This design was run with modified .lib files in place of the original ASAP7 PDK's. Gate delays, capacitances and power were changed (see the excerpt below), so these are not the results of the original ASAP7. The PDK's .lef, .gds and wire RC files are unchanged.

==> config.mk <==
export PLATFORM = asap7
export DESIGN_NAME = spi_paint_decoder
export DESIGN_NICKNAME = d
export VERILOG_FILES = /design/src/rtl/spi_paint_decoder.sv
export SDC_FILE = /design/constraint.sdc
export NUM_CORES = 1
export LEC_CHECK = 0
export BC_NLDM_LIB_FILES = /design/modified/asap7sc7p5t_AO_RVT_FF_nldm_211120.lib /design/modified/asap7sc7p5t_INVBUF_RVT_FF_nldm_220122.lib /design/modified/asap7sc7p5t_OA_RVT_FF_nldm_211120.lib /design/modified/asap7sc7p5t_SIMPLE_RVT_FF_nldm_211120.lib /design/modified/asap7sc7p5t_SEQ_RVT_FF_nldm_220123.lib
export BUFFER_PORTS_ARGS = -buffer_cell BUFx2_ASAP7_75t_R
export CORE_ASPECT_RATIO = 1.5
export CORE_MARGIN = 2
export CORE_UTILIZATION = 53
export CORNER = BC
export CTS_CLUSTER_DIAMETER = 5
export DETAILED_ROUTE_END_ITERATION = 8
export PLACE_DENSITY = 0.75
export SETUP_SLACK_MARGIN = 30.0
export SYNTH_ARGS = -nofsm -noshare
export SYNTH_HDL_FRONTEND = slang
export SYNTH_SLANG_ARGS = --single-unit
==> constraint.sdc <==
# times in ps, capacitances in fF
create_clock -name clk -period 241 [get_ports clk]
set_input_delay 36.15 -clock clk [delete_from_list [all_inputs] [get_ports clk]]
set_output_delay 36.15 -clock clk [all_outputs]
set_load 3 [all_outputs]
==> src/rtl/spi_paint_decoder.sv <==
`default_nettype none
// ============================================================================
// Module   : spi_paint_decoder
// Purpose  : SPI slave front-end; decodes position/config packets for paint.
// Revision : 1.0 - initial release
// ============================================================================
module spi_paint_decoder #(
  parameter int unsigned SYNC_STAGES = 2,
  parameter logic [7:0]  X_MAX       = 8'd159,
  parameter logic [7:0]  Y_MAX       = 8'd119
) (
  input  logic       clk,
  input  logic       reset,
  input  logic       sck,
  input  logic       sdi,
  input  logic       cs,
  output logic [7:0] x,
  output logic [7:0] y,
  output logic       brush,
  output logic [2:0] color,
  output logic       update_position,
  output logic       update_config,
  output logic       frame_error
);

  localparam logic [2:0] c_WAIT_IDLE = 3'd0;
  localparam logic [2:0] c_IDLE      = 3'd1;
  localparam logic [2:0] c_HEADER    = 3'd2;
  localparam logic [2:0] c_PAYLOAD   = 3'd3;
  localparam logic [2:0] c_DRAIN     = 3'd4;

  localparam logic [1:0] c_OP_POS = 2'b01;
  localparam logic [1:0] c_OP_CFG = 2'b10;

  logic [SYNC_STAGES-1:0] r_sck_sync, r_sdi_sync, r_cs_sync;
  logic                   r_sck_prev, r_cs_prev;
  logic [6:0]             r_shift;
  logic [2:0]             r_bit_cnt;
  logic [1:0]             r_byte_cnt;
  logic [2:0]             r_state, w_state_nxt;
  logic [1:0]             r_opcode;
  logic [7:0]             r_x_stg, r_y_stg;
  logic [3:0]             r_cfg_stg;
  logic [7:0]             r_x, r_y;
  logic                   r_brush;
  logic [2:0]             r_color;
  logic                   r_upd_pos, r_upd_cfg, r_frame_err;

  logic       w_sck, w_sdi, w_cs;
  logic       w_sck_rise, w_cs_fall, w_cs_rise;
  logic       w_bit_en, w_byte_done, w_cnt_clr;
  logic [7:0] w_byte;
  logic       w_hdr_legal, w_over, w_frame_ok;
  logic [1:0] w_pkt_len;
  logic       w_commit_pos, w_commit_cfg, w_frame_err;

  // cs synchronizer resets low so WAIT_IDLE only leaves on a real idle level
  always_ff @(posedge clk) begin
    if (reset) begin
      r_sck_sync <= '0;
      r_sdi_sync <= '0;
      r_cs_sync  <= '0;
      r_sck_prev <= 1'b0;
      r_cs_prev  <= 1'b0;
    end else begin
      r_sck_sync <= {r_sck_sync[SYNC_STAGES-2:0], sck};
      r_sdi_sync <= {r_sdi_sync[SYNC_STAGES-2:0], sdi};
      r_cs_sync  <= {r_cs_sync[SYNC_STAGES-2:0], cs};
      r_sck_prev <= w_sck;
      r_cs_prev  <= w_cs;
    end
  end

  assign w_sck       = r_sck_sync[SYNC_STAGES-1];
  assign w_sdi       = r_sdi_sync[SYNC_STAGES-1];
  assign w_cs        = r_cs_sync[SYNC_STAGES-1];
  assign w_sck_rise  = w_sck & ~r_sck_prev;
  assign w_cs_fall   = ~w_cs & r_cs_prev;
  assign w_cs_rise   = w_cs & ~r_cs_prev;
  assign w_bit_en    = w_sck_rise & ~w_cs;
  assign w_byte_done = w_bit_en & (r_bit_cnt == 3'd7);
  assign w_byte      = {r_shift, w_sdi};
  assign w_cnt_clr   = (r_state == c_IDLE) & w_cs_fall;

  always_ff @(posedge clk) begin
    if (reset || w_cnt_clr) begin
      r_shift    <= '0;
      r_bit_cnt  <= '0;
      r_byte_cnt <= '0;
    end else if (w_bit_en) begin
      r_shift   <= w_byte[6:0];
      r_bit_cnt <= r_bit_cnt + 3'd1;
      if (w_byte_done && (r_byte_cnt != 2'd3))
        r_byte_cnt <= r_byte_cnt + 2'd1;
    end
  end

  assign w_hdr_legal = (w_byte[7:6] == c_OP_POS) || (w_byte[7:6] == c_OP_CFG);
  assign w_pkt_len   = (r_opcode == c_OP_POS) ? 2'd3 : 2'd2;
  // r_byte_cnt is the index of the byte just completing (header = 0)
  assign w_over      = (r_byte_cnt >= w_pkt_len);
  assign w_frame_ok  = (r_bit_cnt == 3'd0) && (r_byte_cnt == w_pkt_len);

  always_ff @(posedge clk) begin
    if (reset) r_state <= c_WAIT_IDLE;
    else       r_state <= w_state_nxt;
  end

  always_comb begin
    w_state_nxt = r_state;
    case (r_state)
      c_WAIT_IDLE: if (w_cs) w_state_nxt = c_IDLE;
      c_IDLE:      if (w_cs_fall) w_state_nxt = c_HEADER;
      c_HEADER: begin
        if (w_cs_rise)        w_state_nxt = c_IDLE;
        else if (w_byte_done) w_state_nxt = w_hdr_legal ? c_PAYLOAD : c_DRAIN;
      end
      c_PAYLOAD: begin
        if (w_cs_rise)                  w_state_nxt = c_IDLE;
        else if (w_byte_done && w_over) w_state_nxt = c_DRAIN;
      end
      c_DRAIN:     if (w_cs_rise) w_state_nxt = c_IDLE;
      default:     w_state_nxt = c_WAIT_IDLE;
    endcase
  end

  always_comb begin
    w_commit_pos = 1'b0;
    w_commit_cfg = 1'b0;
    w_frame_err  = 1'b0;
    if (w_cs_rise) begin
      case (r_state)
        c_HEADER:  w_frame_err = 1'b1;
        c_PAYLOAD: begin
          w_commit_pos = w_frame_ok && (r_opcode == c_OP_POS);
          w_commit_cfg = w_frame_ok && (r_opcode == c_OP_CFG);
          w_frame_err  = !w_frame_ok;
        end
        c_DRAIN:   w_frame_err = 1'b1;
        default:   w_frame_err = 1'b0;
      endcase
    end
  end

  always_ff @(posedge clk) begin
    if (reset) begin
      r_opcode    <= '0;
      r_x_stg     <= '0;
      r_y_stg     <= '0;
      r_cfg_stg   <= '0;
      r_x         <= '0;
      r_y         <= '0;
      r_brush     <= 1'b0;
      r_color     <= '0;
      r_upd_pos   <= 1'b0;
      r_upd_cfg   <= 1'b0;
      r_frame_err <= 1'b0;
    end else begin
      r_upd_pos   <= w_commit_pos;
      r_upd_cfg   <= w_commit_cfg;
      r_frame_err <= w_frame_err;
      if ((r_state == c_HEADER) && w_byte_done)
        r_opcode <= w_byte[7:6];
      if ((r_state == c_PAYLOAD) && w_byte_done) begin
        if ((r_opcode == c_OP_POS) && (r_byte_cnt == 2'd1)) r_x_stg   <= w_byte;
        if ((r_opcode == c_OP_POS) && (r_byte_cnt == 2'd2)) r_y_stg   <= w_byte;
        if ((r_opcode == c_OP_CFG) && (r_byte_cnt == 2'd1)) r_cfg_stg <= w_byte[3:0];
      end
      if (w_commit_pos) begin
        r_x <= (r_x_stg > X_MAX) ? X_MAX : r_x_stg;
        r_y <= (r_y_stg > Y_MAX) ? Y_MAX : r_y_stg;
      end
      if (w_commit_cfg) begin
        r_brush <= r_cfg_stg[3];
        r_color <= r_cfg_stg[2:0];
      end
    end
  end

  assign x               = r_x;
  assign y               = r_y;
  assign brush           = r_brush;
  assign color           = r_color;
  assign update_position = r_upd_pos;
  assign update_config   = r_upd_cfg;
  assign frame_error     = r_frame_err;

endmodule
`default_nettype wire

==> asap7_excerpts/config.mk <==
# Some lines of asap7/config.mk
# The design's config.mk overrides what is set with ?=.
export DONT_USE_CELLS          = *x1p*_ASAP7* *xp*_ASAP7*
export DONT_USE_CELLS          += SDF* ICG*
export MIN_ROUTING_LAYER       ?= M2
export MIN_CLK_ROUTING_LAYER   ?= M4
export MAX_ROUTING_LAYER       ?= M7
==> asap7_excerpts/tech.lef <==
# Some lines of asap7/lef/asap7_tech_1x_201209.lef
LAYER M1
  TYPE ROUTING ;
  DIRECTION VERTICAL ;
  PITCH 0.036 ;
  WIDTH 0.018 ;
END M1
LAYER M2
  TYPE ROUTING ;
  DIRECTION HORIZONTAL ;
  WIDTH 0.018 ;
  PITCH 0.045 0.036 ;
END M2
LAYER M3
  TYPE ROUTING ;
  DIRECTION VERTICAL ;
  PITCH 0.036 ;
  WIDTH 0.018 ;
END M3
LAYER M4
  TYPE ROUTING ;
  DIRECTION HORIZONTAL ;
  PITCH 0.048 ;
  WIDTH 0.024 ;
END M4
LAYER M5
  TYPE ROUTING ;
  DIRECTION VERTICAL ;
  PITCH 0.048 ;
  WIDTH 0.024 ;
END M5
LAYER M6
  TYPE ROUTING ;
  DIRECTION HORIZONTAL ;
  PITCH 0.064 ;
  WIDTH 0.032 ;
END M6
LAYER M7
  TYPE ROUTING ;
  DIRECTION VERTICAL ;
  PITCH 0.064 ;
  WIDTH 0.032 ;
  TYPE ROUTING ;
  DIRECTION VERTICAL ;
END M7
# Some lines of asap7/lef/asap7sc7p5t_28_R_1x_220121a.lef
SITE asap7sc7p5t
  CLASS CORE ;
  SIZE 0.054 BY 0.270 ;
END asap7sc7p5t
==> asap7_excerpts/setRC.tcl <==
# Some lines of asap7/setRC.tcl
# kohm/um and fF/um, for estimates until the routed wires are extracted.
set_layer_rc -layer M2 -resistance 4.62311E-02 -capacitance 1.84542E-01
set_layer_rc -layer M3 -resistance 3.63251E-02 -capacitance 1.53955E-01
set_layer_rc -layer M4 -resistance 2.03083E-02 -capacitance 1.89434E-01
set_layer_rc -layer M5 -resistance 1.93005E-02 -capacitance 1.71593E-01
set_layer_rc -layer M6 -resistance 1.18619E-02 -capacitance 1.76146E-01
set_layer_rc -layer M7 -resistance 1.25311E-02 -capacitance 1.47030E-01
set_wire_rc -signal -resistance 3.23151E-02 -capacitance 1.73323E-01
set_wire_rc -clock -resistance 5.13971E-02 -capacitance 1.44549E-01
==> asap7_excerpts/modified/cells.lib <==
/* modified .lib (not the original values) */
/* Excerpt of the modified library that the flow read. Cells: for some kinds of gate, the type with
   the most instances after synthesis of the first run. Some cells of the worst setup path after
   layout of the first run are included. Delay tables are given for some arcs of that path, cut to
   the rows and columns near its slews and loads. Where several tables fit an arc's edges, the
   slowest sets its delay; tables that set no delay on this path are left out. Further tables are
   examples, with their first few index points only. Units and nominal conditions, the same in each
   file, are given once. Other cells, attributes and tables are omitted. */
/* /design/modified/asap7sc7p5t_AO_RVT_FF_nldm_211120.lib (modified) */
library (asap7sc7p5t_AO_RVT_FF_nldm_211120) {
  delay_model : table_lookup;
  capacitive_load_unit (1,ff);
  leakage_power_unit : "1pW";
  time_unit : "1ps";
  voltage_unit : "1V";
  input_threshold_pct_fall : 50;
  input_threshold_pct_rise : 50;
  nom_voltage : 0.77;
  output_threshold_pct_fall : 50;
  output_threshold_pct_rise : 50;
  slew_lower_threshold_pct_fall : 10;
  slew_lower_threshold_pct_rise : 10;
  slew_upper_threshold_pct_fall : 90;
  slew_upper_threshold_pct_rise : 90;
  lu_table_template (delay_template_7x7_x1) {
    variable_1 : input_net_transition;
    variable_2 : total_output_net_capacitance;
  }
  cell (AO21x1_ASAP7_75t_R) {
    area : 0.08748;
    leakage_power () {
      value : 56.5904;
    }
    pin (Y) {
      direction : output;
      function : "(A1 * A2) + (B)";
      timing () {
        related_pin : "A1";
        timing_sense : positive_unate;
        timing_type : combinational;
        cell_rise (delay_template_7x7_x1) {
          index_1 ("5, 10");
          index_2 ("0.72, 1.44");
          values ( \
            "10.4597, 12.3893", \
            "11.2044, 13.1372" \
          );
        }
      }
    }
    pin (A1) {
      direction : input;
      capacitance : 0.644808;
    }
    pin (A2) {
      direction : input;
      capacitance : 0.65954;
    }
    pin (B) {
      direction : input;
      capacitance : 0.659842;
    }
  }
}
/* /design/modified/asap7sc7p5t_INVBUF_RVT_FF_nldm_220122.lib (modified) */
library (asap7sc7p5t_INVBUF_RVT_FF_nldm_211120) {
  lu_table_template (delay_template_7x7_x1) {
    variable_1 : input_net_transition;
    variable_2 : total_output_net_capacitance;
  }
  cell (BUFx2_ASAP7_75t_R) {
    area : 0.0729;
    leakage_power () {
      value : 87.8484;
    }
    pin (Y) {
      direction : output;
      function : "A";
    }
    pin (A) {
      direction : input;
      capacitance : 0.536649;
    }
  }
  cell (BUFx6f_ASAP7_75t_R) {
    area : 0.1458;
    pin (Y) {
      direction : output;
      function : "A";
      timing () {
        related_pin : "A";
        timing_sense : positive_unate;
        timing_type : combinational;
        cell_fall (delay_template_7x7_x1) {
          index_1 ("20, 40, 80");
          index_2 ("5.76, 11.52");
          values ( \
            "20.9783, 24.1222", \
            "26.2044, 29.4942", \
            "33.5626, 37.1006" \
          );
        }
      }
    }
    pin (A) {
      direction : input;
      capacitance : 1.23984;
    }
  }
  cell (INVx1_ASAP7_75t_R) {
    area : 0.04374;
    leakage_power () {
      value : 21.8529;
    }
    pin (Y) {
      direction : output;
      function : "!A";
      timing () {
        related_pin : "A";
        timing_sense : negative_unate;
        timing_type : combinational;
        cell_rise (delay_template_7x7_x1) {
          index_1 ("5, 10, 20");
          index_2 ("0.72, 1.44, 2.88");
          values ( \
            "4.89066, 6.75026, 10.3917", \
            "6.28242, 8.33379, 11.9588", \
            "8.25202, 10.9769, 15.2706" \
          );
        }
      }
    }
    pin (A) {
      direction : input;
      capacitance : 0.642693;
    }
  }
}
/* /design/modified/asap7sc7p5t_OA_RVT_FF_nldm_211120.lib (modified) */
library (asap7sc7p5t_OA_RVT_FF_nldm_211120) {
  lu_table_template (delay_template_7x7_x1) {
    variable_1 : input_net_transition;
    variable_2 : total_output_net_capacitance;
  }
  power_lut_template (power_template_7x7_x1) {
    variable_1 : input_transition_time;
    variable_2 : total_output_net_capacitance;
  }
  cell (OA211x2_ASAP7_75t_R) {
    area : 0.11664;
    leakage_power () {
      value : 107.673;
    }
    pin (Y) {
      direction : output;
      function : "(A1 * B * C) + (A2 * B * C)";
      timing () {
        related_pin : "B";
        timing_sense : positive_unate;
        timing_type : combinational;
        when : "(A1 * !A2 * C)";
        cell_rise (delay_template_7x7_x1) {
          index_1 ("5, 10");
          index_2 ("1.44, 2.88");
          values ( \
            "13.7899, 15.7727", \
            "14.4932, 16.4755" \
          );
        }
      }
      internal_power () {
        related_pin : "C";
        when : "(!A1 * A2 * B)";
        rise_power (power_template_7x7_x1) {
          index_1 ("5, 10");
          index_2 ("1.44, 2.88, 5.76");
          values ( \
            "0.261221, 0.26805, 0.27856", \
            "0.258798, 0.265396, 0.275997" \
          );
        }
      }
    }
    pin (A1) {
      direction : input;
      capacitance : 0.595283;
    }
    pin (A2) {
      direction : input;
      capacitance : 0.627461;
    }
    pin (B) {
      direction : input;
      capacitance : 0.480719;
    }
    pin (C) {
      direction : input;
      capacitance : 0.491987;
    }
  }
}
/* /design/modified/asap7sc7p5t_SIMPLE_RVT_FF_nldm_211120.lib (modified) */
library (asap7sc7p5t_SIMPLE_RVT_FF_nldm_250407) {
  lu_table_template (delay_template_7x7) {
    variable_1 : input_net_transition;
    variable_2 : total_output_net_capacitance;
  }
  power_lut_template (power_template_7x7) {
    variable_1 : input_transition_time;
    variable_2 : total_output_net_capacitance;
  }
  cell (AND2x2_ASAP7_75t_R) {
    area : 0.08748;
    cell_leakage_power : 48.4364;
    leakage_power () {
      value : 48.4364;
    }
    pin (Y) {
      direction : output;
      function : "(A * B)";
      timing () {
        related_pin : "A";
        timing_sense : positive_unate;
        timing_type : combinational;
        cell_rise (delay_template_7x7) {
          index_1 ("5, 10, 20");
          index_2 ("1.44, 2.88, 5.76");
          values ( \
            "14.8064, 17.3417, 21.7151", \
            "15.7947, 18.3276, 22.6952", \
            "17.5584, 20.1048, 24.4853" \
          );
        }
      }
    }
    pin (A) {
      direction : input;
      capacitance : 0.588148;
    }
    pin (B) {
      direction : input;
      capacitance : 0.600091;
    }
  }
  cell (NAND2x1_ASAP7_75t_R) {
    area : 0.08748;
    cell_leakage_power : 64.2601;
    leakage_power () {
      value : 64.2601;
    }
    pin (Y) {
      direction : output;
      function : "(!A) + (!B)";
      timing () {
        related_pin : "A";
        timing_sense : negative_unate;
        timing_type : combinational;
        cell_rise (delay_template_7x7) {
          index_1 ("10, 20");
          index_2 ("0.72, 1.44");
          values ( \
            "8.07882, 9.81105", \
            "10.5731, 12.6342" \
          );
        }
      }
      internal_power () {
        related_pin : "B";
        rise_power (power_template_7x7) {
          index_1 ("5, 10, 20");
          index_2 ("0.72, 1.44");
          values ( \
            "0.297841, 0.325636", \
            "0.271648, 0.295764", \
            "0.262389, 0.276815" \
          );
        }
      }
    }
    pin (A) {
      direction : input;
      capacitance : 1.01424;
    }
    pin (B) {
      direction : input;
      capacitance : 1.01572;
    }
  }
  cell (NOR2x1_ASAP7_75t_R) {
    area : 0.08748;
    cell_leakage_power : 52.2951;
    leakage_power () {
      value : 52.2951;
    }
    pin (Y) {
      direction : output;
      function : "(!A * !B)";
      timing () {
        related_pin : "A";
        timing_sense : negative_unate;
        timing_type : combinational;
        cell_rise (delay_template_7x7) {
          index_1 ("5, 10");
          index_2 ("0.72, 1.44");
          values ( \
            "5.90341, 7.54702", \
            "6.96379, 8.65986" \
          );
        }
      }
    }
    pin (A) {
      direction : input;
      capacitance : 1.20928;
    }
    pin (B) {
      direction : input;
      capacitance : 1.22565;
    }
  }
  cell (OR3x1_ASAP7_75t_R) {
    area : 0.08748;
    cell_leakage_power : 40.7718;
    leakage_power () {
      value : 40.7718;
    }
    pin (Y) {
      direction : output;
      function : "(A) + (B) + (C)";
    }
    pin (A) {
      direction : input;
      capacitance : 0.869414;
    }
    pin (B) {
      direction : input;
      capacitance : 0.815539;
    }
    pin (C) {
      direction : input;
      capacitance : 0.859536;
    }
  }
  cell (OR3x2_ASAP7_75t_R) {
    area : 0.10206;
    pin (Y) {
      direction : output;
      function : "(A) + (B) + (C)";
      timing () {
        related_pin : "B";
        timing_sense : positive_unate;
        timing_type : combinational;
        cell_fall (delay_template_7x7) {
          index_1 ("10, 20, 40");
          index_2 ("1.44, 2.88");
          values ( \
            "28.9594, 32.3468", \
            "31.5634, 34.9416", \
            "36.3973, 39.8411" \
          );
        }
      }
    }
    pin (A) {
      direction : input;
      capacitance : 0.870579;
    }
    pin (B) {
      direction : input;
      capacitance : 0.815468;
    }
    pin (C) {
      direction : input;
      capacitance : 0.855733;
    }
  }
  cell (TIELOx1_ASAP7_75t_R) {
    area : 0.04374;
    cell_leakage_power : 0.872046;
    leakage_power () {
      value : 0.872046;
    }
    pin (L) {
      direction : output;
      function : "0";
    }
  }
  cell (XNOR2x2_ASAP7_75t_R) {
    area : 0.16038;
    cell_leakage_power : 83.3571;
    leakage_power () {
      value : 83.3571;
    }
    pin (Y) {
      direction : output;
      function : "(A * B) + (!A * !B)";
      timing () {
        related_pin : "A";
        timing_sense : non_unate;
        timing_type : combinational;
        cell_rise (delay_template_7x7) {
          index_1 ("5, 10, 20");
          index_2 ("1.44, 2.88");
          values ( \
            "18.8691, 20.9325", \
            "19.9205, 21.9888", \
            "21.7607, 23.8263" \
          );
        }
      }
    }
    pin (A) {
      direction : input;
      capacitance : 1.26622;
    }
    pin (B) {
      direction : input;
      capacitance : 1.18678;
    }
  }
}
/* /design/modified/asap7sc7p5t_SEQ_RVT_FF_nldm_220123.lib (modified) */
library (asap7sc7p5t_SEQ_RVT_FF_nldm_220123) {
  lu_table_template (delay_template_7x7) {
    variable_1 : input_net_transition;
    variable_2 : total_output_net_capacitance;
  }
  power_lut_template (passive_power_template_7x1) {
    variable_1 : input_transition_time;
  }
  cell (DFFHQNx1_ASAP7_75t_R) {
    area : 0.2916;
    leakage_power () {
      value : 103.982;
    }
    pin (QN) {
      direction : output;
      function : "IQN";
      timing () {
        related_pin : "CLK";
        timing_sense : non_unate;
        timing_type : rising_edge;
        cell_fall (delay_template_7x7) {
          index_1 ("10, 20, 40");
          index_2 ("1.44, 2.88, 5.76");
          values ( \
            "43.661, 50.4211, 60.7862", \
            "46.8387, 53.5917, 63.9602", \
            "51.4265, 58.178, 68.5462" \
          );
        }
      }
    }
    pin (CLK) {
      direction : input;
      capacitance : 0.720374;
      internal_power () {
        when : "(!D * !QN)";
        fall_power (passive_power_template_7x1) {
          index_1 ("5, 10");
          values ( \
            "0.70804, 0.702325" \
          );
        }
      }
    }
    pin (D) {
      direction : input;
      capacitance : 0.857463;
    }
    ff (IQN,IQNN) {
      clocked_on : "CLK";
      next_state : "!D";
    }
  }
}
(results with the modified .lib)
[Yosys cells after proc, flatten, opt, wreduce, memory -nomap -nowiden]
Cells that the tools add are included.
Storage, ports and cells
  bits in registers: 68
  bits in latches: 0
  RAM bits: 0
  memory bits (read-only): 0
  bits of input ports: 5
  output and inout port bits: 23
  memories kept: 0
Cells by class
  add/sub/neg operators: 2
  $mul: 0
  divide/modulo/power cells: 0
  $lt $le $gt $ge: 3
  equality and inequality tests: 18
  shift-type cells: 0
  mux-type cells: 17
  bitwise operators: 10
  reductions and logical operators: 22
Operators with widths (number)
  3-bit 2-to-1 mux: 8
  8-bit 2-to-1 mux: 2
  3-bit case mux with 5 select lines: 1
  1-bit logical AND: 10
  8-bit by 7-bit greater-than comparator with 1-bit output (second input constant): 1
  8-bit greater-than comparator (second input constant): 1
  2-bit inequality test (second input constant): 4
  2-bit AND reduction: 4
  1-bit bitwise AND: 6
  2-bit by 1-bit equality test with 1-bit output (second input constant): 3
  2-bit equality test (second input constant): 3
  3-bit by 2-bit equality test with 1-bit output (second input constant): 2
  3-bit equality test (second input constant): 2
  3-bit zero test: 2
  3-bit inequality test (second input constant): 2
  1-bit 2-to-1 mux: 5
  5-bit AND reduction: 1
  1-bit NOT: 4
  2-bit OR reduction: 2
  3-bit by 1-bit adder with 3-bit output (second input constant): 1
  3-bit by 1-bit equality test with 1-bit output (second input constant): 1
  2-bit by 1-bit adder with 2-bit output (second input constant): 1
  2-bit equality test: 1
  2-bit >= comparator: 1
  3 further kinds: 4

[Depth between registers and ports, before layout]
Gate-level depths: netlist of the first run.
  depth in word-level cells: 8
  gate-level depth with buffers: 8
  depth with buffers taken out: 6

[Worst setup path before layout of the first run]
No wires, ideal clock.
  path kind: flip-flop to flip-flop
  start point: reg r_bit_cnt[0]
  end point: reg r_y_stg[5]
  arrival: 224.5 ps
  path slack: -1.0 ps
  cell stages (with the launch flop): 9
  clock period less this slack: 242.0 ps
  cell sequence: DFFHQNx1 -> BUFx6f -> OR3x1 -> OR3x2 -> OR5x1 -> BUFx6f -> BUFx12f -> NAND2x1 -> OA211x2
On the way
  longest elaborated chain between the ends: 4
RTL lines
  start, declared: line 38  | logic [2:0] r_bit_cnt;
  start signal, assigned: line 92  | r_bit_cnt <= r_bit_cnt + 3'd1;
  3-bit equality test: line 81  | assign w_byte_done = w_bit_en & (r_bit_cnt == 3'd7);
  1-bit bitwise AND: line 81
  1-bit logical AND: line 164  | if ((r_state == c_PAYLOAD) && w_byte_done) begin
  2-bit AND reduction (no line)
  end signal, assigned: line 166  | if ((r_opcode == c_OP_POS) && (r_byte_cnt == 2'd2)) r_y_stg <= w_byte;
  end, declared: line 42  | logic [7:0] r_x_stg, r_y_stg;
Every way passes these cells.
A chain may end at the register's enable or synchronous reset.

[Final worst setup path of the first run]
  start point: reg r_bit_cnt[0]
  end point: reg r_x_stg[4]
On the way
  longest elaborated chain between the ends: 4
RTL lines
  3-bit equality test: line 81
  1-bit bitwise AND: line 81
  1-bit logical AND: line 164
  2-bit AND reduction (no line)
  end signal, assigned: line 165  | if ((r_opcode == c_OP_POS) && (r_byte_cnt == 2'd1)) r_x_stg <= w_byte;
  end, declared: line 42
Every way passes these cells.

[Use of the excerpt's cells after synthesis of the first run]
Cells by type
  DFFHQNx1: number 67, area 19.537 um^2
  INVx1: number 50, area 2.187 um^2
  NAND2x1: number 37, area 3.237 um^2
  OA211x2: number 35, area 4.082 um^2
  BUFx2: number 13, area 0.948 um^2
  AND2x2: number 11, area 0.962 um^2
  AO21x1: number 11, area 0.962 um^2
  OR3x1: number 10, area 0.875 um^2
  NOR2x1: number 9, area 0.787 um^2
  BUFx6f: number 3, area 0.437 um^2
  XNOR2x2: number 1, area 0.160 um^2
  OR3x2: number 1, area 0.102 um^2
  TIELOx1: number 1, area 0.044 um^2
  other types (23): number 61, area 7.611 um^2
  total: number 310, area 41.932 um^2

[Worst setup path after layout of the first run, arc by arc]
With extracted wires. A load is pins plus wire; the timer also models wire resistance, so a delay can differ from the table's value at that load.
Start of the path
  path kind: flip-flop to flip-flop
  clock arrival at the launching flip-flop: 56.1 ps
Arc by arc
  DFFHQNx1: timing arc CLK->QN, edge in and out rise->fall, input wire delay 0.0 ps, input transition 36.0 ps, fanout 2, output load 2.06 fF, arc delay 53.3 ps, output arrival 109.4 ps
  OR3x1: timing arc A->Y, edge in and out fall->fall, input wire delay 0.3 ps, input transition 24.7 ps, fanout 2, output load 1.73 fF, arc delay 30.8 ps, output arrival 140.5 ps
  OR3x2: timing arc B->Y, edge in and out fall->fall, input wire delay 0.1 ps, input transition 16.2 ps, fanout 3, output load 2.45 fF, arc delay 32.9 ps, output arrival 173.5 ps
  OR5x1: timing arc A->Y, edge in and out fall->fall, input wire delay 0.1 ps, input transition 15.0 ps, fanout 2, output load 2.14 fF, arc delay 37.9 ps, output arrival 211.6 ps
  BUFx6f: timing arc A->Y, edge in and out fall->fall, input wire delay 0.2 ps, input transition 22.6 ps, fanout 8, output load 9.05 fF, arc delay 22.9 ps, output arrival 234.7 ps
  NAND2x1: timing arc A->Y, edge in and out fall->rise, input wire delay 1.2 ps, input transition 14.7 ps, fanout 1, output load 0.69 fF, arc delay 9.2 ps, output arrival 245.0 ps
  OA211x2: timing arc B->Y, edge in and out rise->rise, input wire delay 0.1 ps, input transition 9.9 ps, fanout 1, output load 0.89 fF, arc delay 13.7 ps, output arrival 258.8 ps
End of the path
  arrival: 258.8 ps
  data required time: 288.4 ps
  path slack: 29.6 ps

(results with the modified .lib)
==> results of run 1 <==
[Yosys cell counts]
cell,number,share of area
AO32x1,4,0.011
BUFx12f,2,0.013
NOR3x1,1,0.0038
INVx1,50,0.052
BUFx6f,3,0.010
OR2x4,1,0.0028
AND3x1,11,0.023
NOR2x1,9,0.019
OAI22x1,3,0.010
BUFx2,13,0.023
TIELOx1,1,0.0010
AOI221x1,1,0.0049
OR3x2,1,0.0024
OA31x2,1,0.0052
AND2x2,11,0.023
NAND2x1,37,0.077
AOI21x1,2,0.0056
XOR2x2,1,0.0038
BUFx4f,1,0.0028
XNOR2x2,1,0.0038
OA211x2,35,0.097
OR3x1,10,0.021
NAND3x1,1,0.0038
AND5x1,3,0.0083
OR2x2,1,0.0021
OR4x1,1,0.0024
AO21x1,11,0.023
OR5x1,3,0.0083
DFFHQNx1,67,0.47
BUFx3,2,0.0042
NAND2x2,1,0.0035
AO22x1,10,0.031
AOI211x1,2,0.0083
OAI21x1,4,0.011
AND4x1,2,0.0049
OA21x2,3,0.0073
[registers in the layout (all words and copies together) (netlist names)]
signal,flops
r_bit_cnt,3
r_cs_sync,2
y,7
r_state,3
r_sck_sync,2
x,8
r_cfg_stg,4
update_config,1
brush,1
r_shift,7
update_position,1
r_y_stg,8
r_cs_prev,1
r_sdi_sync,2
frame_error,1
r_x_stg,8
color,3
r_byte_cnt,2
r_sck_prev,1
r_opcode,2
[worst max-delay path, cell delays in order, from the launching register on]
cell and delay, ps:
DFFHQNx1 53, OR3x1 31, OR3x2 33, OR5x1 38, BUFx6f 23, NAND2x1 9
OA211x2 14
[area by class of cell]
cell class	instances	share of cell area
sequential	67	0.404
multi-input combinational	171	0.376
timing repair buffer	54	0.0895
tap	78	0.0470
inverter	50	0.0455
clock buffer	13	0.0298
clock inverter	3	0.00693
tie	1	0.000904
[path summary, 6_finish.rpt]
kind         cells past startpoint  slack (ps)             to     startpoint
max                              6          30     r_x_stg[4]   r_bit_cnt[0]
min                              3           6   r_cs_sync[1]          reset
max reg2reg                      6          30     r_x_stg[4]   r_bit_cnt[0]
min reg2reg                      1          40  r_sck_sync[1]  r_sck_sync[0]
[what timing repair did]
item                                    4_1_cts  5_1_grt
resized for setup                             4        5
cloned                                        1        1
hold buffers                                  6        1
endpoints found under the hold margin         7        1
pin swaps                                     4        7
setup buffers                                 2        2
endpoints found under the setup margin       18       32
[routing by layer]
| metal | part of all wire | vias up | global-route usage |
|---|---|---|---|
| M1 | - | 1133 | - |
| M2 | 0.38 | 1507 | 0.108 |
| M3 | 0.54 | 102 | 0.115 |
| M4 | 0.057 | 26 | 0.0187 |
| M5 | 0.025 | 0 | 0.0207 |
| M6 | 0 | 0 | 0 |
| M7 | 0 | - | 0 |
[per-stage QoR]
stage	area, sq um	setup TNS (ps)	cells	hold WS, ps
floorplan	42.1	-2.72	310	37.3
global placement	45.3	0	408	37.5
detailed placement	45.3	0	408	37.6
CTS	47.9	0	433	0.0383
global route	48.4	0	437	3.52
finish	48.4	0	437	6.36
[cell families (layout without fill, tap and decap cells)]
| logic type | count (synthesis) | count (layout) | share of synthesized area |
|---|---|---|---|
| flip-flops | 67 | 67 | 0.466 |
| AND/OR/NAND/NOR | 93 | 93 | 0.205 |
| other | 1 | 1 | 0.00104 |
| XOR/XNOR | 2 | 2 | 0.00765 |
| buffers and inverters | 71 | 120 | 0.105 |
| AO/OA/AOI/OAI | 76 | 76 | 0.216 |
[power by group through the flow]
stage               sequential (mW)  combinational [mW]  clock (mW)
finish                        0.429               0.105       0.325
global route                  0.430               0.109       0.340
CTS                           0.428               0.103       0.327
detailed placement            0.444              0.0998           0
global placement              0.444              0.0994           0
floorplan                     0.438              0.0956           0
==> impl_metrics.ini, run 1 <==
[cells_and_area]
filler_cell_count = 392
layout_common_cells = DFFHQNx1, INVx1, BUFx2
area_growth_pct = 15.4
final_common_cell = DFFHQNx1
multi_input_area_sq_um = 18.2
diodes = 0
seq_area_sq_um = 19.6
drive_above_1_share = 0.368
fin_nets = 359
final_util = 0.640

[worst_setup_path]
end_kind = register
crit_fanout = 8
required_ps = 288
crit_arrival_ps = 259
crit_path_start_kind = register
worstSetupPathType = register to register

[routing]
wirelength_m2_microns = 272
drt_wl_total_microns = 718
routed-wl-m3_microns = 385
ant_nets = 0
drt_pre_antenna_iters = 2
vias_per_cell = 6.33
drc = 0
vias = 2768
m4_length_microns = 41
wl_per_cell_microns = 1.64
dr.first_iter.drc_count = 54

[timing]
layout_setup_ws_ps = 29.6
slew_violations = 0
finalCriticalPeriod_ps = 211
fmax_mhz = 4730
skew_ps = 4.74
period_share = 0.877
setup_violations = 0
rsz0062_at_grt = true
relSlewSlack = 0.617
worst_pin_slew_ps = 123
hold_violations = 0

[clock_tree]
clk_pin_slew_ps = 36
cts_buffers = 9
root_buffer = BUFx2
clkLatencyLatePin_ps = 57
cts.path.max_buffers = 2
cts_sinks = 67
cts_tree = built
cts.htree.levels = 3

[floorplan]
die_area_sq_um = 168
start_util = 0.554
io_pins = 28
core_sq_um = 75.6
num_rows = 39
die_h_microns = 14.9
fp.dieW_microns = 11.3

[pwr]
internal_power_uw = 600
p_leak_nw = 25.3
power_frac_seq = 0.500
pwr-share-clk = 0.378
ir_worst_vdd_v = 0.00511
comb_power_share = 0.122
swShare = 0.301
power_density_mw_per_mm2 = 17700
power_uw = 859
power_switching_uw = 259

[global_route]
grt_pass1_wl_mm = 1.18
grt_pass1_vias = 2582
grt_max_degree = 31
globalRouteOverflowTotal = 0
grt_usage = 0.0542

[yosys]
ys_ff_latch = 67
synth_area_sq_um = 41.9
ys_seq_area_frac = 0.466
syn_area_per_cell_sq_um = 0.135
ys_warn_count = 1
synth.distinct_cells = 36
synthCells = 310
syn_nets = 315

[place]
dpl.hpwl_microns = 521
post-place-ws_ps = 17.1
portBuffers = 26
place.gp.congestion = 0.527

[job]
max_cap_viol_count = 0

[run_status]
run_status = complete, no violations

[worst_hold_path]
hold_path.class = primary input to register
Note: power is estimated with default switching activity, not from simulation.
==> run 2: changes to the inputs <==
--- a/config.mk
+++ b/config.mk
@@ -7,9 +7,11 @@
 export LEC_CHECK = 0
 export BC_NLDM_LIB_FILES = /design/modified/asap7sc7p5t_AO_RVT_FF_nldm_211120.lib /design/modified/asap7sc7p5t_INVBUF_RVT_FF_nldm_220122.lib /design/modified/asap7sc7p5t_OA_RVT_FF_nldm_211120.lib /design/modified/asap7sc7p5t_SIMPLE_RVT_FF_nldm_211120.lib /design/modified/asap7sc7p5t_SEQ_RVT_FF_nldm_220123.lib
 export BUFFER_PORTS_ARGS = -buffer_cell BUFx2_ASAP7_75t_R
+export CELL_PAD_IN_SITES_DETAIL_PLACEMENT = 0
+export CELL_PAD_IN_SITES_GLOBAL_PLACEMENT = 2
 export CORE_ASPECT_RATIO = 1.5
 export CORE_MARGIN = 2
-export CORE_UTILIZATION = 53
+export CORE_UTILIZATION = 36
 export CORNER = BC
 export CTS_CLUSTER_DIAMETER = 5
 export DETAILED_ROUTE_END_ITERATION = 8
(results with the modified .lib)
==> impl_metrics.ini, run 2 (synthesis gave the netlist of run 1 again) <==
[run_status]
run_status = complete, no violations

[clock_tree]
cts_tree = built
cts_buffers = 9
root_buffer = BUFx4
cts_sinks = 67
clk_pin_slew_ps = 28
clkLatencyLatePin_ps = 58
cts.path.max_buffers = 2
cts.htree.levels = 3

[worst_hold_path]
hold_path.class = primary input to register

[floorplan]
io_pins = 28
die_area_sq_um = 221
die_h_microns = 17.2
core_sq_um = 113
start_util = 0.370
fp.dieW_microns = 12.8
num_rows = 48

[pwr]
ir_worst_vdd_v = 0.00399
internal_power_uw = 603
power_density_mw_per_mm2 = 18100
power_frac_seq = 0.476
power_switching_uw = 293
comb_power_share = 0.118
p_leak_nw = 25.2
pwr-share-clk = 0.406
swShare = 0.327

[global_route]
grt_max_degree = 31
grt_pass1_wl_mm = 1.24
globalRouteOverflowTotal = 0
grt_usage = 0.0437
grt_pass1_vias = 2551

[timing]
hold_violations = 0
slew_violations = 0
period_share = 0.860
skew_ps = 4.64
hold_slack_ps = 3.33
layout_setup_ws_ps = 33.8
setup_violations = 0
relSlewSlack = 0.606
finalCriticalPeriod_ps = 207
rsz0062_at_grt = true
worst_pin_slew_ps = 126
fmax_mhz = 4830

[routing]
vias_per_cell = 5.80
drc = 0
ant_nets = 0
vias = 2629
wl_per_cell_microns = 1.70
drt_wl_total_microns = 770
drt_pre_antenna_iters = 3
dr.first_iter.drc_count = 82

[place]
post-place-ws_ps = 15.8
portBuffers = 26
postPlaceCellArea_sq_um = 45.7
dpl.hpwl_microns = 572
place.gp.congestion = 0.530

[cells_and_area]
diodes = 0
fin_nets = 357
area_growth_pct = 18.3
design_area_sq_um = 49.6
final_util = 0.438
drive_above_1_share = 0.356
layout_common_cells = DFFHQNx1, INVx1, NAND2x1
final_common_cell = DFFHQNx1

[worst_setup_path]
crit_path_start_kind = register
cp_slowest_stage_delay_ps = 49
required_ps = 291
worstSetupPathType = register to register
crit_arrival_ps = 257
cpMaxStageDelayCell = DFFHQNx1
end_kind = register
path_cells = OR3x1 -> OR3x2 -> OR5x1 -> BUFx6f -> NAND2x1 -> OA211x2
crit_fanout = 8

[job]
max_cap_viol_count = 0
run 2: changes by cell type in the layout (fill, tap and decap cells not counted), sizes merged:
cell     before  now
BUF          67   62
CKINVDC       0    4
INV          53   52
run 2: final timing paths:
path	start	to	slack, ps	cells past startpoint
max	r_bit_cnt[2]	r_x_stg[4]	34	6
min reg2reg	r_sdi_sync[0]	r_sdi_sync[1]	39	1
max reg2reg	r_bit_cnt[2]	r_x_stg[4]	34	6
min	reset	y[0]	3	3
run 2: final cells by class:
cell class                      count  area, sq um
Fill cell                         589         63.8
Sequential cell                    67         19.6
Inverter                           50         2.20
Tie cell                            1       0.0437
Timing Repair Buffer               52         4.17
Multi-Input combinational cell    171         18.0
Clock buffer                       10         1.24
Tap cell                           96         2.80
Clock inverter                      6         1.59
run 2: metal layers:
metal	wire [microns]	vias to the layer above	GRT usage
M7	0	-	0
M6	0	0	0
M5	19	0	0.0140
M4	41	22	0.0179
M3	411	74	0.0925
M2	297	1404	0.0867
M1	-	1129	-
run 2: what timing repair did:
item	in CTS	in global routing
pin swaps	1	5
hold buffers	6	0
setup buffers	2	2
cloned	0	2
endpoints found under the setup margin	16	28
resized for setup	4	2
hold endpoints to repair	3	0
run 2: power by group through the flow:
stage | registers [mW] | clock network, mW | logic (mW)
floorplan | 0.438 | 0 | 0.0956
CTS | 0.427 | 0.368 | 0.102
global placement | 0.444 | 0 | 0.100
detailed placement | 0.444 | 0 | 0.100
global route | 0.427 | 0.385 | 0.111
finish | 0.427 | 0.364 | 0.106
run 2: stage by stage:
step                power [mW]  setup TNS [ps]  std cells
floorplan                0.533           -2.72        310
global placement         0.544               0        425
detailed placement       0.544               0        425
CTS                      0.898               0        449
global route             0.923               0        453
finish                   0.896               0        453
run 2: critical path: cells and delay by family, from the launching register on:
kind / cells / cell delay, ps
flops: 1 / 49
simple gates: 4 / 110
buf+inv: 1 / 23
compound gates: 1 / 14
==> run 3: changes to the inputs <==
--- a/config.mk
+++ b/config.mk
@@ -9,7 +9,6 @@
 export BUFFER_PORTS_ARGS = -buffer_cell BUFx2_ASAP7_75t_R
 export CELL_PAD_IN_SITES_DETAIL_PLACEMENT = 0
 export CELL_PAD_IN_SITES_GLOBAL_PLACEMENT = 2
-export CORE_ASPECT_RATIO = 1.5
 export CORE_MARGIN = 2
 export CORE_UTILIZATION = 36
 export CORNER = BC
(results with the modified .lib)
==> impl_metrics.ini, run 3 (synthesis gave the netlist of run 1 again) <==
[run_status]
run_status = complete, no violations

[floorplan]
start_util = 0.372
core_sq_um = 113
num_rows = 39
fp.dieW_microns = 14.8
die_h_microns = 14.8
die_area_sq_um = 219
io_pins = 28

[timing]
finalCriticalPeriod_ps = 206
setup_violations = 0
relSlewSlack = 0.606
slew_violations = 0
fmax_mhz = 4850
period_share = 0.855
skew_ps = 3.70
layout_setup_ws_ps = 35.0
rsz0062_at_grt = true
setup_tns_ps = 0
hold_slack_ps = 2.08
worst_pin_slew_ps = 126
hold_violations = 0

[worst_setup_path]
cp_num_cells = 6
cpMaxStageDelayCell = DFFHQNx1
worstSetupPathType = register to register
cp_top_family = simple AND/OR/NAND/NOR gates
crit_fanout = 8
r2r-start = r_bit_cnt[2]
rrSetupSlack_ps = 35
crit_arrival_ps = 254
cp_slowest_stage_delay_ps = 49
crit_path_start_kind = register
r2r_end = r_x_stg[0]
crit_buf_inv = 1
endpoint = r_x_stg[0]
ff2ff_path_depth = 6
path_cells = OR3x1 -> OR3x2 -> OR5x1 -> BUFx6f -> NAND2x1 -> OA211x2
required_ps = 289
end_kind = register
critical_path.startpoint = r_bit_cnt[2]

[pwr]
internal_power_uw = 642
power_frac_seq = 0.465
power_uw = 917
swShare = 0.299
ir_worst_vdd_v = 0.00564
pwr-share-clk = 0.425
power_switching_uw = 274
p_leak_nw = 25.3
comb_power_share = 0.109
power_density_mw_per_mm2 = 19000

[cells_and_area]
instances_no_fill = 430
drive_above_1_share = 0.347
area_growth_pct = 15.2
design_area_sq_um = 48.3
layout_common_cells = DFFHQNx1, INVx1, NAND2x1
final_util = 0.429
diodes = 0
fin_nets = 352
final_common_cell = DFFHQNx1

[clock_tree]
cts_tree = built
clk_pin_slew_ps = 25
cts.path.max_buffers = 2
cts_buffers = 9
cts.htree.levels = 3
cts_sinks = 67
root_buffer = BUFx4
clkLatencyLatePin_ps = 57

[place]
place.gp.congestion = 0.538
post-place-ws_ps = 16.7
dpl.cell_count = 406
portBuffers = 26
dpl.hpwl_microns = 516
postPlaceCellArea_sq_um = 45.1

[global_route]
globalRouteOverflowTotal = 0
grt_max_degree = 31
grt_pass1_vias = 2431
grt_usage = 0.0403
grt_pass1_wl_mm = 1.13

[worst_hold_path]
hold_path.class = primary input to register
hold_start = reset

[routing]
drt_pre_antenna_iters = 3
dr.first_iter.drc_count = 88
drt_wl_total_microns = 706
ant_nets = 0
vias = 2632
vias_per_cell = 6.12
drc = 0
wl_per_cell_microns = 1.64

[job]
max_cap_viol_count = 0
run 3: worst reg2reg max path, stage by stage (launching register included):
cell,delay [ps]
DFFHQNx1,49
OR3x1,30
OR3x2,32
OR5x1,41
BUFx6f,23
NAND2x1,9
OA211x2,14
run 3: metal layers:
layer	vias to the layer above	wire length, microns	global-route usage
M7	-	0	0
M6	0	0	0
M5	0	17	0.0146
M4	21	52	0.0157
M3	110	333	0.0778
M2	1382	302	0.0888
M1	1119	-	-
run 3: power groups by stage:
| stage | logic (mW) | registers, mW | clock network [mW] |
|---|---|---|---|
| 6_report | 0.100 | 0.426 | 0.390 |
| 4_1_cts | 0.101 | 0.426 | 0.395 |
| 3_3_place_gp | 0.0950 | 0.444 | 0 |
| 5_1_grt | 0.106 | 0.427 | 0.408 |
| 3_5_place_dp | 0.0952 | 0.444 | 0 |
| 2_1_floorplan | 0.0956 | 0.438 | 0 |
run 3: layout make-up:
class                           count  area (sq um)
Tap cell                           78          2.27
Timing Repair Buffer               47          3.78
Clock inverter                      4         0.656
Multi-Input combinational cell    171          18.0
Inverter                           50          2.19
Clock buffer                       12          1.79
Sequential cell                    67          19.6
Tie cell                            1        0.0437
Fill cell                         575          64.3
run 3: what timing repair did:
action,CTS,global route
endpoints found under the setup margin,21,31
pin swaps,1,2
hold buffers,3,0
hold endpoints to repair,3,0
setup buffers,3,0
cloned,0,2
gates resized for setup,5,1
run 3: how the worst min path moves through the flow:
stage	end	slack, ps	depth (start not counted)
floorplan	r_cs_sync[1]	37	1
global placement	r_sck_sync[1]	38	1
CTS	r_cs_sync[0]	1	3
finish	y[0]	2	3
global route	r_cs_sync[0]	0.06	3
detailed placement	r_sdi_sync[1]	38	1
